### src/rtl/mem_arbiter.sv
// rtl/mem_arbiter.sv - two-requester memory port arbiter (debug priority, burst-limited)
// Optional slave-hang abort enabled by defining MEM_ARBITER_TIMEOUT_EN.
module mem_arbiter #(
  parameter int ADDR_WIDTH    = 32,
  parameter int DATA_WIDTH    = 32,
  parameter int MAX_DBG_BURST = 4,
  parameter int TIMEOUT       = 255
) (
  input  logic                    clk,
  input  logic                    rst_n,
  input  logic                    core_read,
  input  logic                    core_write,
  input  logic [ADDR_WIDTH-1:0]   core_addr,
  input  logic [DATA_WIDTH-1:0]   core_wdata,
  input  logic [DATA_WIDTH/8-1:0] core_be,
  output logic                    core_done,
  output logic                    core_err,
  input  logic                    dbg_read,
  input  logic                    dbg_write,
  input  logic [ADDR_WIDTH-1:0]   dbg_addr,
  input  logic [DATA_WIDTH-1:0]   dbg_wdata,
  input  logic [DATA_WIDTH/8-1:0] dbg_be,
  output logic                    dbg_done,
  output logic                    dbg_err,
  output logic [DATA_WIDTH-1:0]   rdata,
  output logic                    mem_read,
  output logic                    mem_write,
  output logic [ADDR_WIDTH-1:0]   mem_addr,
  output logic [DATA_WIDTH-1:0]   mem_wdata,
  output logic [DATA_WIDTH/8-1:0] mem_be,
  input  logic                    mem_done,
  input  logic [DATA_WIDTH-1:0]   mem_rdata
);

  localparam int BW = (MAX_DBG_BURST < 2) ? 1 : $clog2(MAX_DBG_BURST + 1);
  localparam logic [BW-1:0] BURST_MAX = BW'(MAX_DBG_BURST);

  typedef enum logic [1:0] {IDLE, OWN_CORE, OWN_DBG} state_t;

  state_t        r_state;
  state_t        w_next;
  logic [BW-1:0] r_burst;

  logic w_core_req;
  logic w_dbg_req;
  logic w_grant_dbg;
  logic w_sel_core;
  logic w_sel_dbg;
  logic w_to_hit;
  logic w_complete;
  logic w_wr_src;
  logic w_rd_src;

  assign w_core_req  = core_read | core_write;
  assign w_dbg_req   = dbg_read | dbg_write;
  // Debug loses only when its burst allowance is spent and core is waiting.
  assign w_grant_dbg = w_dbg_req && !((r_burst == BURST_MAX) && w_core_req);
  assign w_complete  = mem_done | w_to_hit;

  always_comb begin
    w_sel_core = 1'b0;
    w_sel_dbg  = 1'b0;
    w_next     = r_state;
    case (r_state)
      IDLE: begin
        if (w_grant_dbg) begin
          w_sel_dbg = 1'b1;
          if (!mem_done) w_next = OWN_DBG;
        end else if (w_core_req) begin
          w_sel_core = 1'b1;
          if (!mem_done) w_next = OWN_CORE;
        end
      end
      OWN_CORE: begin
        w_sel_core = 1'b1;
        if (w_complete) w_next = IDLE;
      end
      OWN_DBG: begin
        w_sel_dbg = 1'b1;
        if (w_complete) w_next = IDLE;
      end
      default: w_next = IDLE;
    endcase
  end

  always_ff @(posedge clk or negedge rst_n) begin
    if (!rst_n) begin
      r_state <= IDLE;
      r_burst <= '0;
    end else begin
      r_state <= w_next;
      if (w_sel_dbg && w_complete) begin
        if (!w_core_req)
          r_burst <= '0;
        else if (r_burst != BURST_MAX)
          r_burst <= r_burst + 1'b1;
      end else if (w_sel_core && w_complete) begin
        r_burst <= '0;
      end
    end
  end

`ifdef MEM_ARBITER_TIMEOUT_EN
  localparam int TW_RAW = $clog2(TIMEOUT + 1);
  localparam int TW     = (TW_RAW < 8) ? 8 : ((TW_RAW > 16) ? 16 : TW_RAW);
  localparam logic [TW-1:0] TO_LAST = TW'(TIMEOUT - 1);

  logic [TW-1:0] r_to_cnt;

  // Held at zero in IDLE so it starts from zero on entry to an OWN state.
  always_ff @(posedge clk or negedge rst_n) begin
    if (!rst_n)
      r_to_cnt <= '0;
    else if (r_state == IDLE)
      r_to_cnt <= '0;
    else if (!mem_done)
      r_to_cnt <= r_to_cnt + 1'b1;
  end

  assign w_to_hit = (r_state != IDLE) && !mem_done && (r_to_cnt == TO_LAST);
`else
  assign w_to_hit = 1'b0;
`endif

  assign w_wr_src = w_sel_dbg ? dbg_write : (w_sel_core ? core_write : 1'b0);
  assign w_rd_src = w_sel_dbg ? (dbg_read & ~dbg_write)
                              : (w_sel_core ? (core_read & ~core_write) : 1'b0);

  // Every output is gated by rst_n so reset forces zeros without waiting for a clock.
  assign mem_write = rst_n & w_wr_src & ~w_to_hit;
  assign mem_read  = rst_n & w_rd_src & ~w_to_hit;
  assign mem_addr  = !rst_n ? '0 : (w_sel_dbg ? dbg_addr  : (w_sel_core ? core_addr  : '0));
  assign mem_wdata = !rst_n ? '0 : (w_sel_dbg ? dbg_wdata : (w_sel_core ? core_wdata : '0));
  assign mem_be    = !rst_n ? '0 : (w_sel_dbg ? dbg_be    : (w_sel_core ? core_be    : '0));
  assign rdata     = !rst_n ? '0 : mem_rdata;

  assign core_done = rst_n & w_sel_core & w_complete;
  assign dbg_done  = rst_n & w_sel_dbg  & w_complete;
  assign core_err  = rst_n & w_sel_core & w_to_hit;
  assign dbg_err   = rst_n & w_sel_dbg  & w_to_hit;

endmodule

### config.mk
export PLATFORM = ihp-sg13g2
export DESIGN_NAME = mem_arbiter
export DESIGN_NICKNAME = d
export VERILOG_FILES = /design/src/rtl/mem_arbiter.sv
export SDC_FILE = /design/constraint.sdc
export NUM_CORES = 1
export LEC_CHECK = 0
export BUFFER_PORTS_ARGS = -buffer_cell sg13g2_buf_1
export CORE_MARGIN = 20
export CORE_UTILIZATION = 35
export CTS_BUF_LIST = sg13g2_buf_16
export DETAILED_ROUTE_END_ITERATION = 16
export PLACE_DENSITY = 0.9
export SYNTH_ARGS = -nofsm -noshare
export SYNTH_HDL_FRONTEND = slang
export SYNTH_SLANG_ARGS = --single-unit
### constraint.sdc
create_clock -name clk -period 1 [get_ports clk]
set_input_delay 0 -clock clk [delete_from_list [all_inputs] [get_ports clk]]
set_output_delay 0 -clock clk [all_outputs]
set_load 0.1 [all_outputs]
Word level (Yosys, flattened, before mapping)
Index checks and enable logic that the tools add are counted.
{"block": "classes", "add_sub_neg": 1, "n_eq_ne": 9, "muxes": 29, "bitwise": 12, "reduce_logical": 10}
{"op": "$mux W32", "count": 7}
{"op": "$mux W3", "count": 4}
{"op": "$mux W4", "count": 3}
{"op": "$ne A3 B3 Y1 const B", "count": 4}
{"op": "$mux W2", "count": 5}
{"op": "$and A1 B1 Y1", "count": 8}
{"op": "$mux W1", "count": 7}
{"op": "$logic_and A1 B1 Y1", "count": 4}
{"op": "$pmux W1 S2", "count": 2}
{"op": "$pmux W2 S2", "count": 1}
{"op": "$reduce_and A4 Y1", "count": 1}
{"op": "$add A3 B1 Y3 const B", "count": 1}
{"op": "$eq A3 B3 Y1 const B", "count": 1}
{"op": "$ne A3 B2 Y1 const B", "count": 1}
{"op": "$eq A2 B1 Y1 const B", "count": 1}
{"op": "$eq A2 B2 Y1 const B", "count": 1}
{"op": "$logic_not A2 Y1", "count": 1}
{"op": "$ne A2 B1 Y1 const B", "count": 1}
{"op": "$not A1 Y1", "count": 2}
{"op": "$or A1 B1 Y1", "count": 2}
{"op": "$reduce_and A2 Y1", "count": 1}
{"op": "$reduce_bool A2 Y1", "count": 1}
{"op": "$reduce_or A2 Y1", "count": 1}
{"op": "$logic_not A1 Y1", "count": 1}
{"block": "totals", "regBits": 5, "inputBits": 175, "out_inout_bits": 106, "wordCells": 63}

Logic depth before layout (Yosys ltp)
Gate-level depths: netlist of run 1.
{"block": "depth", "depth_word": 9, "ltp_mapped": 6, "mapped_depth_nobuf": 4}

Worst setup path after synthesis of run 1
No wires, ideal clock.
{"block": "synth_path", "path_kind": "register -> output", "startpoint": "reg r_burst[0]", "endpoint": "out mem_addr[0]", "arrival_ps": 1504, "required_ps": 1000, "path_slack_ps": -504, "stages_incl_launch_ff": 7, "path_buffers": 2, "path_cell_list": "dfrbpq_1 nor2_2 a221oi_1 nand3b_1 buf_8 buf_16 o21ai_1"}
{"block": "synth_between", "elab_chain_cells": 9, "word_cells_on_any_way": 11}
{"element": "start: declaration", "line_no": "42", "text": "logic [BW-1:0] r_burst;"}
{"element": "start signal: assignment", "line_no": "96", "text": "r_burst <= r_burst + 1'b1;"}
{"element": "$eq A3 B3 Y1 *", "line_no": "57", "text": "assign w_grant_dbg = w_dbg_req && !((r_burst == BURST_MAX) && w_core_req);"}
{"element": "$logic_and A1 B1 Y1 *", "line_no": "57"}
{"element": "$logic_not A1 Y1 *", "line_no": "57"}
{"element": "$logic_and A1 B1 Y1 *", "line_no": "57"}
{"element": "$mux W1", "line_no": "66", "text": "if (w_grant_dbg) begin"}
{"element": "$pmux W1 S2", "line_no": "64", "text": "case (r_state)"}
{"element": "$mux W32", "line_no": "132", "text": "assign mem_addr = !rst_n ? '0 : (w_sel_dbg ? dbg_addr : (w_sel_core ? core_addr : '0));"}
{"element": "$mux W32 * (2 in a row)", "line_no": "132"}
{"element": "end: declaration", "line_no": "28", "text": "output logic [ADDR_WIDTH-1:0] mem_addr,"}
Every way passes the cells marked *; elsewhere a longest branch is shown, timed or not.

Worst setup path in the final report of run 1
{"block": "layout_path", "startpoint": "reg r_burst[1]", "endpoint": "out mem_wdata[18]"}
{"block": "layout_between", "elab_chain_cells": 9, "word_cells_on_any_way": 11}
{"element": "$eq A3 B3 Y1 *", "line_no": "57"}
{"element": "$logic_and A1 B1 Y1 *", "line_no": "57"}
{"element": "$logic_not A1 Y1 *", "line_no": "57"}
{"element": "$logic_and A1 B1 Y1 *", "line_no": "57"}
{"element": "$mux W1", "line_no": "66"}
{"element": "$pmux W1 S2", "line_no": "64"}
{"element": "$mux W32", "line_no": "133", "text": "assign mem_wdata = !rst_n ? '0 : (w_sel_dbg ? dbg_wdata : (w_sel_core ? core_wdata : '0));"}
{"element": "$mux W32 * (2 in a row)", "line_no": "133"}
{"element": "end: declaration", "line_no": "29", "text": "output logic [DATA_WIDTH-1:0] mem_wdata,"}
Marks and branches as above.

==> results of run 1 <==
-- sequential cells by signal, summed over array words and instances (netlist names) --
| register | flops |
|---|---|
| r_state | 2 |
| r_burst | 3 |
-- cell usage in the layout (no fill, tap or decap) --
cell type,count
inv_2,1
dfrbpq_2,3
a221oi_1,4
o21ai_1,71
buf_8,119
buf_1,219
nand3_1,1
nand2b_1,3
and2_1,32
dfrbpq_1,2
nor3_1,2
nor2_2,3
mux2_1,1
and4_2,1
a21o_1,3
nand3b_1,2
nor4_1,2
buf_2,18
buf_4,11
nand2_1,3
nor2_1,3
or2_1,1
and3_1,1
tielo,2
nor4_2,1
buf_16,7
nand4_1,71
inv_1,74
-- power groups by stage --
stage / logic [mW] / registers [mW] / clock network [mW]
2_1_floorplan: 1.97 / 0.358 / 0
4_1_cts: 3.44 / 0.350 / 0.535
3_3_place_gp: 3.15 / 0.347 / 0
5_1_grt: 3.62 / 0.353 / 0.558
3_5_place_dp: 3.23 / 0.349 / 0
6_report: 3.52 / 0.353 / 0.539
-- cells by family after synthesis --
| kind of cell | after synthesis |
|---|---|
| flops | 5 |
| simple gates | 126 |
| buf+inv | 112 |
| compound gates | 78 |
| mux | 1 |
| other cells | 1 |
-- final timing paths --
path	start	endpoint	cells past startpoint
min	mem_done	r_state[0]	2
min reg2reg	r_state[1]	r_state[0]	2
max in group asynchronous	rst_n	r_burst[1]	4
min in group asynchronous	rst_n	r_state[1]	4
max reg2reg	r_burst[1]	r_state[0]	10
max	r_burst[1]	mem_wdata[18]	9
-- timing repair --
action                     4_1_cts  5_1_grt
pin swaps                       33       18
setup endpoints to repair       75       77
cloned                           0        0
resized for setup               51        7
setup buffers                   17        3
-- layout make-up --
cell class,instances,area (um2)
fillers,253,982
tie cells,2,14.5
flip-flops and latches,5,250
repair buffers,371,4900
clock buffers,3,136
clock inverters,1,5.44
inverters,74,405
multi-input cells,205,2060
-- per-stage QoR --
stage	hold slack, ps	total power, mW	TNS [ps]	instance area [um2]
2_1_floorplan	61.4	2.32	-33020	3290
3_3_place_gp	180	3.50	-641	7080
3_5_place_dp	225	3.58	-4410	7080
4_1_cts	96.0	4.32	-12410	7700
5_1_grt	98.2	4.53	-28060	7770
6_report	85.9	4.41	-23440	7770
-- metal layers --
layer | vias to the layer above | GRT usage (%)
Metal5 | - | 0
Metal4 | 14 | 2.40
Metal3 | 329 | 20.6
Metal2 | 1829 | 38.2
Metal1 | 1788 | -
-- worst reg2reg max path, delay by kind of cell, from the launching register on --
family | cells | stage delay [ps]
AO/OA/AOI/OAI | 1 | 230
buffers and inverters | 7 | 540
flip-flops | 1 | 190
AND/OR/NAND/NOR | 2 | 90
==> results.md, run 1 <==
- N_taps: 0
- Worst-Skew Late Latency: 120 ps
- CP dominant cell by count: buf_16
- Max layer used: Metal5
- Cells after synthesis: 323
- Final WS setup: -377 ps
- DRT Metal2 WL: between 10000 and 15000 um
- Clk pwr share: 12.2%
- RSZ-0062 raised after global routing: yes
- Final WL: 21500 um
- Max stage delay on crit path: between 150 and 200 ps
- Detailed-route wire length per cell: 32.5 um
- Routed vias: 3960
- FP Rows: 24
- DRC Markers: 0
- Diode count: 0
- Switching power: 2.32 mW
- Compound-gate portion of the synthesized area: 22.6%
- DP Worst Slack: -122 ps
- Share of cells above drive strength 1: 24.8%
- Width of the die: between 100 and 150 um
- CTS Buf Count: 3
- Clk sink count: 5
- Slew Viols, Final: 0
- Seq pwr share: 8.0%
- Pins over their fanout limit: 0
- Worst hold path class: input port to flip-flop
- Synth area leaders: nand4_1 (24%), o21ai_1 (20%), inv_1 (12%), buf_16 (9.7%), and2_1 (8.9%)
- Required time of the critical path: 1000 ps
- Critical setup path kind: flip-flop to output pin
- Sequential-to-total area share from yosys stat: under 10%
- Crit path cell chain: nor2_2 -> a221oi_1 -> nand3b_1 -> buf_4 -> buf_16 -> buf_16 -> buf_1 -> o21ai_1 -> buf_8
- CP Capture Type: output pin
- Most common cell in the netlist: inv_1
- Core area: 8750 um2
- Synth unique cells: 26
- Outcome: complete, but fails checks
- Top post-synthesis cells by count: inv_1 (73), nand4_1 (71), o21ai_1 (71), and2_1 (32), buf_1 (25)
- Number of max-cap violations: 0
- Number of port buffers: roughly 280
- Largest net degree at the start of global routing: 9
- Synth warnings: 1
- Synth-to-Final Area Change: 137%
- Mux cell area share after synthesis: less than 1%
- Yosys reg bits: 5
- H-tree Lvls: 1
- Internal power: 2.09 mW
- Final Skew: 0.941 ps
- CP max stage cell: nand3b_1
- Final ANT Viol Nets: 0
- 1st-iter DRT viols: 450
- Max Freq: 0.726 GHz
- CP Launch Type: flip-flop
- Die height: 137 um
- Mapped Avg Cell Area: between 10 and 15 um2
- Main combinational cell family by area after synthesis: simple AND/OR/NAND/NOR gates
- IO Pins: 281
- Clock transition at the registers of the reported paths: 20 ps
- Yosys top cell area share: a little under a quarter
- Final Critical Period: around 1400 ps
- CTS tree: done
- Placed Instances: 639
- Comb power frac: approximately four fifths
- Most area-hungry cell type in the Yosys netlist: nand4_1
- 1st-pass router iterations: 5
- Simple-gate share of the synthesized area: 39.2%
- Metal4 routed WL: 2070 um
- WP data arrival: ~1400 ps
- Core Util, Final: 88.8%
- Global-route wire length before repair: 29300 um
- Net Sw Frac: 52.6%
- Xor/xnor share of the synthesized area: 0%
- Worst VDD drop: 5.96 mV
- Final Setup Violations: 76
- CTS root buf: buf_16
- Failing checks: setup timing
- Bufs on Longest Clock Path: 2
- Worst slew pin tran: 246 ps
- CTS Hold Buffers Added: 0
- Overflow left after global routing: 0
- Synthesized area: ~3300 um2
- DP HPWL: 17500 um
- Total GRT Usage: between 10% and 20%
- Non-Filler Instances: 661
- Layout net count: 837
- Final Hold Violating Endpoints: 0
- R2r setup slk: -170 ps
- DR WL Metal3: between 9000 and 10000 um
- Leakage: around 190 nW
- Initial antenna violation count: 0
- Number of global-route vias before repair: ~3600
- Routability congestion estimate from global placement: 0.653
- Routed vias/inst: 5.99
- Final Cycle Share: 138%
- Max transition margin: between 90% and 100%
- Full die area: 18700 um2
- Starting Density: between 30% and 40%
- Ys flop type: dfrbpq_1
- WP buf/inv: 5
- Top delay family on crit path: buffers and inverters
- Crit-path max FO: 8
- Power Density: 567 nW/um2
Power figures use the tool's default switching activity.
==> inputs of run 2 (changes only) <==
--- a/config.mk
+++ b/config.mk
@@ -11,6 +11,7 @@
 export CTS_BUF_LIST = sg13g2_buf_16
 export DETAILED_ROUTE_END_ITERATION = 16
 export PLACE_DENSITY = 0.9
+export SLEW_MARGIN = 40
 export SYNTH_ARGS = -nofsm -noshare
 export SYNTH_HDL_FRONTEND = slang
 export SYNTH_SLANG_ARGS = --single-unit
==> constraint.sdc (replaced) <==
create_clock -name clk -period 1.5 [get_ports clk]
set_input_delay 0 -clock clk [delete_from_list [all_inputs] [get_ports clk]]
set_output_delay 0 -clock clk [all_outputs]
set_load 0.1 [all_outputs]
==> results.md, run 2 (same netlist as run 1, synthesis figures left out) <==
- Final Cycle Share: 92.5%
- Switching power: 1.44 mW (was 2.32 mW)
- Required time of the critical path: 1500 ps (was 1000 ps)
- Routed vias/inst: 5.55 (was 5.99)
- CP Launch Type: flip-flop (unchanged)
- Crit-path max FO: 8 (unchanged)
- Number of max-cap violations: 0 (unchanged)
- Fillers: 416 (was 253)
- Worst hold path cell count: 2 (unchanged)
- Leakage: 220 nW (was 188 nW)
- Synth-to-Final Area Change: 94.4% (was 137%)
- Critical path launch point: r_state[1] (was r_burst[1])
- Final WL: 17900 um (was 21500 um)
- Core area: 8750 um2 (unchanged)
- Max stage delay on crit path: 240 ps (was 190 ps)
- N_taps: 0 (unchanged)
- Metal4 routed WL: 1130 um (was 2070 um)
- Number of global-route vias before repair: 3195 (was 3568)
- Critical setup path kind: flip-flop to output pin (unchanged)
- Cells on worst reg2reg path: 5 (was 10)
- Slew Viols, Final: 0 (unchanged)
- Final Hold Violating Endpoints: 0 (unchanged)
- CTS tree: done (unchanged)
- Clock transition at the registers of the reported paths: 20 ps (about the same)
- Registers with the most flip-flops: r_burst (3), r_state (2) (unchanged)
- H-tree Lvls: 1 (unchanged)
- IO Pins: 281 (unchanged)
- Clk pwr share: 14.1% (was 12.2%)
- Initial antenna violation count: 0 (unchanged)
- Most frequent cells in the layout: buf_1 (242), inv_1 (74), nand4_1 (71), o21ai_1 (71), buf_8 (55) (was buf_1 (219), buf_8 (119), inv_1 (74))
- Worst slew pin tran: 438 ps (was 246 ps)
- Final Skew: 0.697 ps (was 0.941 ps)
- Core Util, Final: 72.7% (was 88.8%)
- Total GRT Usage: 12.1% (was 14.7%)
- Overflow left after global routing: 0 (unchanged)
- Max transition margin: 82.5% (was 90.2%)
- Clk sink count: 5 (unchanged)
- Max reg flops: 3 (unchanged)
- 1st-pass router iterations: 5 (unchanged)
- Seq pwr share: 9.5% (was 8.0%)
- CP Capture Type: output pin (unchanged)
- Die height: 137 um (unchanged)
- Starting Density: 37.4% (unchanged)
- DRC Markers: 0 (unchanged)
- RSZ-0062 raised after global routing: no (was yes)
- Routability congestion estimate from global placement: 0.647 (was 0.653)
- Power Density: 402 nW/um2 (was 567 nW/um2)
- CTS Hold Buffers Added: 0 (unchanged)
- Worst-Skew Late Latency: 120 ps (about the same)
- CTS root buf: buf_16 (unchanged)
- Final Setup Violations: 0 (was 76)
- Hold_sp: mem_done (unchanged)
- Final Critical Period: roughly 1400 ps
- CP max stage cell: dfrbpq_1 (was nand3b_1)
- Setup TNS Final: 0 ps (was -23440 ps)
- WP data arrival: 1390 ps (was 1380 ps)
- Share of cells above drive strength 1: 16.4% (was 24.8%)
- WP buf/inv: 5 (unchanged)
- Most common cell after layout, fill and taps aside: buf_1 (unchanged)
- Diode count: 0 (unchanged)
- Number of port buffers: 278 (unchanged)
- 1st-iter DRT viols: 358 (was 450)
- Worst R2R Start: r_state[1] (was r_burst[1])
- Global-route wire length before repair: 24600 um (was 29300 um)
- FP Rows: 24 (unchanged)
- Routed vias: 3483 (was 3960)
- Pins over their fanout limit: 0 (unchanged)
- Crit path cell chain: inv_1 -> nand4_1 -> buf_2 -> buf_2 -> buf_1 -> nand4_1 -> o21ai_1 -> buf_4 (was nor2_2 -> a221oi_1 -> nand3b_1 -> buf_4 -> buf_16 -> buf_16 -> buf_1 -> o21ai_1 -> buf_8)
- Full die area: 18700 um2 (unchanged)
- Worst hold path class: input port to flip-flop (unchanged)
- Outcome: complete, no violations (was complete, but fails checks)
- Width of the die: 137 um (unchanged)
- Max Freq: 0.721 GHz
- DP HPWL: 16300 um (was 17500 um)
- Largest net degree at the start of global routing: 9 (unchanged)
- Top delay family on crit path: buffers and inverters (unchanged)
- WP depth: 8 (was 9)
- Net Sw Frac: 56.2% (was 52.6%)
- Comb power frac: 76.4% (was 79.8%)
- Bufs on Longest Clock Path: 2 (unchanged)
- Biggest register: r_burst (unchanged)
- DRT Metal2 WL: 8710 um (was 10100 um)
- DR WL Metal3: 8030 um (was 9270 um)
- Internal power: 1.12 mW (was 2.09 mW)
- Layout net count: 804 (was 837)
- Worst VDD drop: 3.38 mV (was 5.96 mV)
- Detailed-route wire length per cell: 28.4 um (was 32.5 um)
- Final ANT Viol Nets: 0 (unchanged)
- CTS Buf Count: 3 (unchanged)
[run 2: stage by stage]
stage,power [mW],hold WS [ps],cells,area (um2),worst slack [ps]
finish,2.56,76.3,628,6360,113
global route,2.64,87.4,628,6360,1.25
CTS,2.56,66.7,628,6360,39.9
detailed placement,2.19,195,624,6220,193
global placement,2.15,190,622,6200,318
floorplan,1.55,61.4,324,3280,0.684
[run 2: repair_timing]
item,in CTS,in global routing
endpoints found under the setup margin,0,14
setup buffers,0,0
gates resized for setup,0,2
[run 2: metal layers]
metal	vias up	track usage [%]	share of wire, %
Metal5	-	0	0
Metal4	0	0.665	6.3
Metal3	212	18.2	45
Metal2	1552	31.1	49
Metal1	1719	-	-
[run 2: worst paths after layout]
check / end / slack [ps]
max reg2reg: r_state[1] / 440
min: r_state[0] / 80
min in group asynchronous: r_state[1] / 540
max: mem_addr[15] / 110
min reg2reg: r_burst[0] / 370
max in group asynchronous: r_burst[1] / 940
[run 2: cell type report]
type,count,area (um2),share of cell area [%]
tie,2,14.5,0.228
clock buffer,3,136,2.14
inverter,74,405,6.36
multi-input combinational,205,2040,32.1
clock inverter,1,5.44,0.0855
timing repair buffer,338,3510,55.2
sequential,5,247,3.88
[run 2: power by group through the flow]
stage	Combinational [mW]	Sequential (mW)	Clock [mW]
6_report	1.96	0.244	0.360
5_1_grt	2.03	0.247	0.371
2_1_floorplan	1.31	0.237	0
4_1_cts	1.95	0.242	0.361
3_3_place_gp	1.91	0.240	0
3_5_place_dp	1.95	0.244	0
[run 2: worst register-to-register path, stage delays in order, from the launching register on]
cell and delay (ps):
dfrbpq_1 230, nor3_1 240, nor2_1 100, buf_1 150, buf_1 130, and3_1 100
==> inputs of run 3 (changes only) <==
--- a/config.mk
+++ b/config.mk
@@ -7,10 +7,10 @@
 export LEC_CHECK = 0
 export BUFFER_PORTS_ARGS = -buffer_cell sg13g2_buf_1
 export CORE_MARGIN = 20
-export CORE_UTILIZATION = 35
+export CORE_UTILIZATION = 30
 export CTS_BUF_LIST = sg13g2_buf_16
 export DETAILED_ROUTE_END_ITERATION = 16
-export PLACE_DENSITY = 0.9
+export PLACE_DENSITY = 0.8
 export SLEW_MARGIN = 40
 export SYNTH_ARGS = -nofsm -noshare
 export SYNTH_HDL_FRONTEND = slang
==> results.md, run 3 (same netlist as run 1, synthesis figures left out) <==
- Outcome: complete, no violations (unchanged)
- Pins over their fanout limit: 0 (unchanged)
- Final Setup Violations: 0 (unchanged)
- Crit path cell chain: nor2_2 -> a221oi_1 -> nand3b_1 -> buf_1 -> buf_1 -> o21ai_1 -> buf_8 (was inv_1 -> nand4_1 -> buf_2 -> buf_2 -> buf_1 -> nand4_1 -> o21ai_1 -> buf_4)
- Internal power: 1.11 mW (was 1.12 mW)
- Leakage: 313 nW (was 220 nW)
- CP max stage cell: dfrbpq_1 (unchanged)
- Final Cycle Share: 90.9% (was 92.5%)
- Registers with the most flip-flops: r_burst (3), r_state (2) (unchanged)
- Final ANT Viol Nets: 0 (unchanged)
- Setup TNS Final: 0 ps (unchanged)
- Net Sw Frac: 56.1% (was 56.2%)
- RSZ-0062 raised after global routing: no (unchanged)
- Final Skew: 0.990 ps (was 0.697 ps)
- Die height: 144 um (was 137 um)
- Full die area: 20900 um2 (was 18700 um2)
- IO Pins: 281 (unchanged)
- Overflow left after global routing: 0 (unchanged)
- Width of the die: 144 um (was 137 um)
- Final Critical Period: 1360 ps (was 1390 ps)
- Max reg flops: 3 (unchanged)
- Biggest register: r_burst (unchanged)
- Final Hold Violating Endpoints: 0 (unchanged)
- Required time of the critical path: 1500 ps (about the same)
- CP dominant cell by count: buf_1
- N_taps: 0 (unchanged)
- CTS Hold Buffers Added: 0 (unchanged)
- CTS root buf: buf_16 (unchanged)
- Critical setup path kind: flip-flop to output pin (unchanged)
- Worst slew pin tran: 441 ps (was 438 ps)
- 1st-iter DRT viols: 279 (was 358)
- Number of port buffers: 278 (unchanged)
- Postcts setup bufs: 0 (unchanged)
- Max stage delay on crit path: 230 ps (was 240 ps)
- Share of cells above drive strength 1: 15.6% (was 16.4%)
- FF-to-FF End: r_state[1] (unchanged)
- Hold endpoint: r_state[0] (unchanged)
- CTS tree: done (unchanged)
- Worst R2R Start: r_state[1] (unchanged)
- DRC Markers: 0 (unchanged)
- Worst-Skew Late Latency: 120 ps (about the same)
- WP data arrival: 1360 ps (was 1390 ps)
- Power Density: 400 nW/um2 (was 402 nW/um2)
- CP Launch Type: flip-flop (unchanged)
- Number of max-cap violations: 0 (unchanged)
- Global-route wire length before repair: 23900 um (was 24600 um)
- Comb power frac: 76.2% (was 76.4%)
- Most common cell after layout, fill and taps aside: buf_1 (unchanged)
- Fillers: 542 (was 416)
- Diode count: 0 (unchanged)
- Total GRT Usage: 10.1% (was 12.1%)
- Metal4 routed WL: 625 um (was 1130 um)
- Routability congestion estimate from global placement: 0.666 (was 0.647)
- DR WL Metal3: 7860 um (was 8030 um)
- R2r setup slk: 450 ps (was 440 ps)
- Slew Viols, Final: 0 (unchanged)
- FP Rows: 26 (was 24)
- Cells on worst reg2reg path: 5 (unchanged)
- Non-Filler Instances: 627 (was 628)
- Worst VDD drop: 12.7 mV (was 3.38 mV)
- Worst hold path class: input port to flip-flop (unchanged)
- Detailed-route wire length per cell: 26.2 um (was 28.4 um)
- 1st-pass router iterations: 4 (was 5)
- Layout net count: 803 (was 804)
- DRT Metal2 WL: 7950 um (was 8710 um)
- Post_cts resized: 0 (unchanged)
- Clk sink count: 5 (unchanged)
- H-tree Lvls: 1 (unchanged)
- Pwr Total: 2.52 mW (was 2.56 mW)
- Number of global-route vias before repair: 3080 (was 3195)
- Core Util, Final: 61.7% (was 72.7%)
- Clock transition at the registers of the reported paths: 20 ps (about the same)
- Placed Instances: 623 (was 624)
- Hold_ws: 82.3 ps (was 76.3 ps)
- Clk pwr share: 14.1% (about the same)
- Synth-to-Final Area Change: 93.0% (was 94.4%)
- Initial antenna violation count: 0 (unchanged)
- Max Freq: 0.734 GHz (was 0.721 GHz)
- Crit-path max FO: 8 (unchanged)
- Switching power: 1.42 mW (was 1.44 mW)
- Max transition margin: 82.4% (was 82.5%)
- Core area: 10200 um2 (was 8750 um2)
- Starting Density: 32.0% (was 37.4%)
- CP Capture Type: output pin (unchanged)
- Largest net degree at the start of global routing: 9 (unchanged)
- Bufs on Longest Clock Path: 2 (unchanged)
- Routed vias: 3248 (was 3483)
- Worst hold path cell count: 2 (unchanged)
- Seq pwr share: 9.6% (was 9.5%)
- Hold_sp: mem_done (unchanged)
- DP HPWL: 15300 um (was 16300 um)
- Most frequent cells in the layout: buf_1 (246), inv_1 (74), nand4_1 (71), o21ai_1 (71), buf_8 (51) (was buf_1 (242), inv_1 (74), nand4_1 (71), o21ai_1 (71), buf_8 (55))
- Routed vias/inst: 5.18 (was 5.55)
- Final WL: 16400 um (was 17900 um)
- CTS Buf Count: 3 (unchanged)
run 3: cell count changes in the layout (fill, tap and decap cells not counted), sizes merged:
cell,change
buf,-1
run 3: power by group through the flow:
stage / Combinational [mW] / Sequential (mW) / Clock [mW]
6_report: 1.92 / 0.243 / 0.357
5_1_grt: 2.00 / 0.246 / 0.364
4_1_cts: 1.93 / 0.243 / 0.359
3_5_place_dp: 1.92 / 0.245 / 0
3_3_place_gp: 1.89 / 0.240 / 0
2_1_floorplan: 1.31 / 0.237 / 0
run 3: per-stage QoR:
| stage | instance area, um2 | worst slack, ps |
|---|---|---|
| floorplan | 3280 | 0.684 |
| global placement | 6170 | 327 |
| detailed placement | 6170 | 265 |
| CTS | 6320 | 130 |
| global route | 6320 | 8.69 |
| finish | 6320 | 137 |
run 3: how the worst max path moves through the flow:
stage | from | end | slack (ps) | depth (start not counted)
2_1_floorplan | r_burst[1] | mem_addr[0] | 0.7 | 6
4_1_cts | r_burst[1] | mem_wdata[3] | 130 | 7
3_5_place_dp | r_burst[1] | mem_wdata[0] | 270 | 7
5_1_grt | r_burst[1] | mem_be[3] | 9 | 7
6_report | r_burst[1] | mem_wdata[3] | 140 | 7
3_3_place_gp | r_burst[1] | mem_wdata[21] | 330 | 7
run 3: worst max-delay path, delay by kind of cell (launching register included):
| family | cells | cell delay, ps |
|---|---|---|
| buffers and inverters | 3 | 480 |
| DFF | 1 | 230 |
| AOI/OAI and AO/OA | 2 | 310 |
| and+or+nand+nor | 2 | 210 |
run 3: layer usage:
| metal | GRT usage [%] | part of all wire [%] |
|---|---|---|
| Metal2 | 24.9 | 48 |
| Metal3 | 16.4 | 48 |
| Metal4 | 0.241 | 3.8 |
| Metal5 | 0 | 0 |
run 3: final cells by class:
| type | instances | area [um2] | area share [%] |
|---|---|---|---|
| Timing Repair Buffer | 337 | 3470 | 54.9 |
| Clock buffer | 3 | 136 | 2.15 |
| Sequential cell | 5 | 247 | 3.91 |
| Tie cell | 2 | 14.5 | 0.230 |
| Multi-Input combinational cell | 205 | 2040 | 32.3 |
| Inverter | 74 | 405 | 6.41 |
| Clock inverter | 1 | 5.44 | 0.0862 |
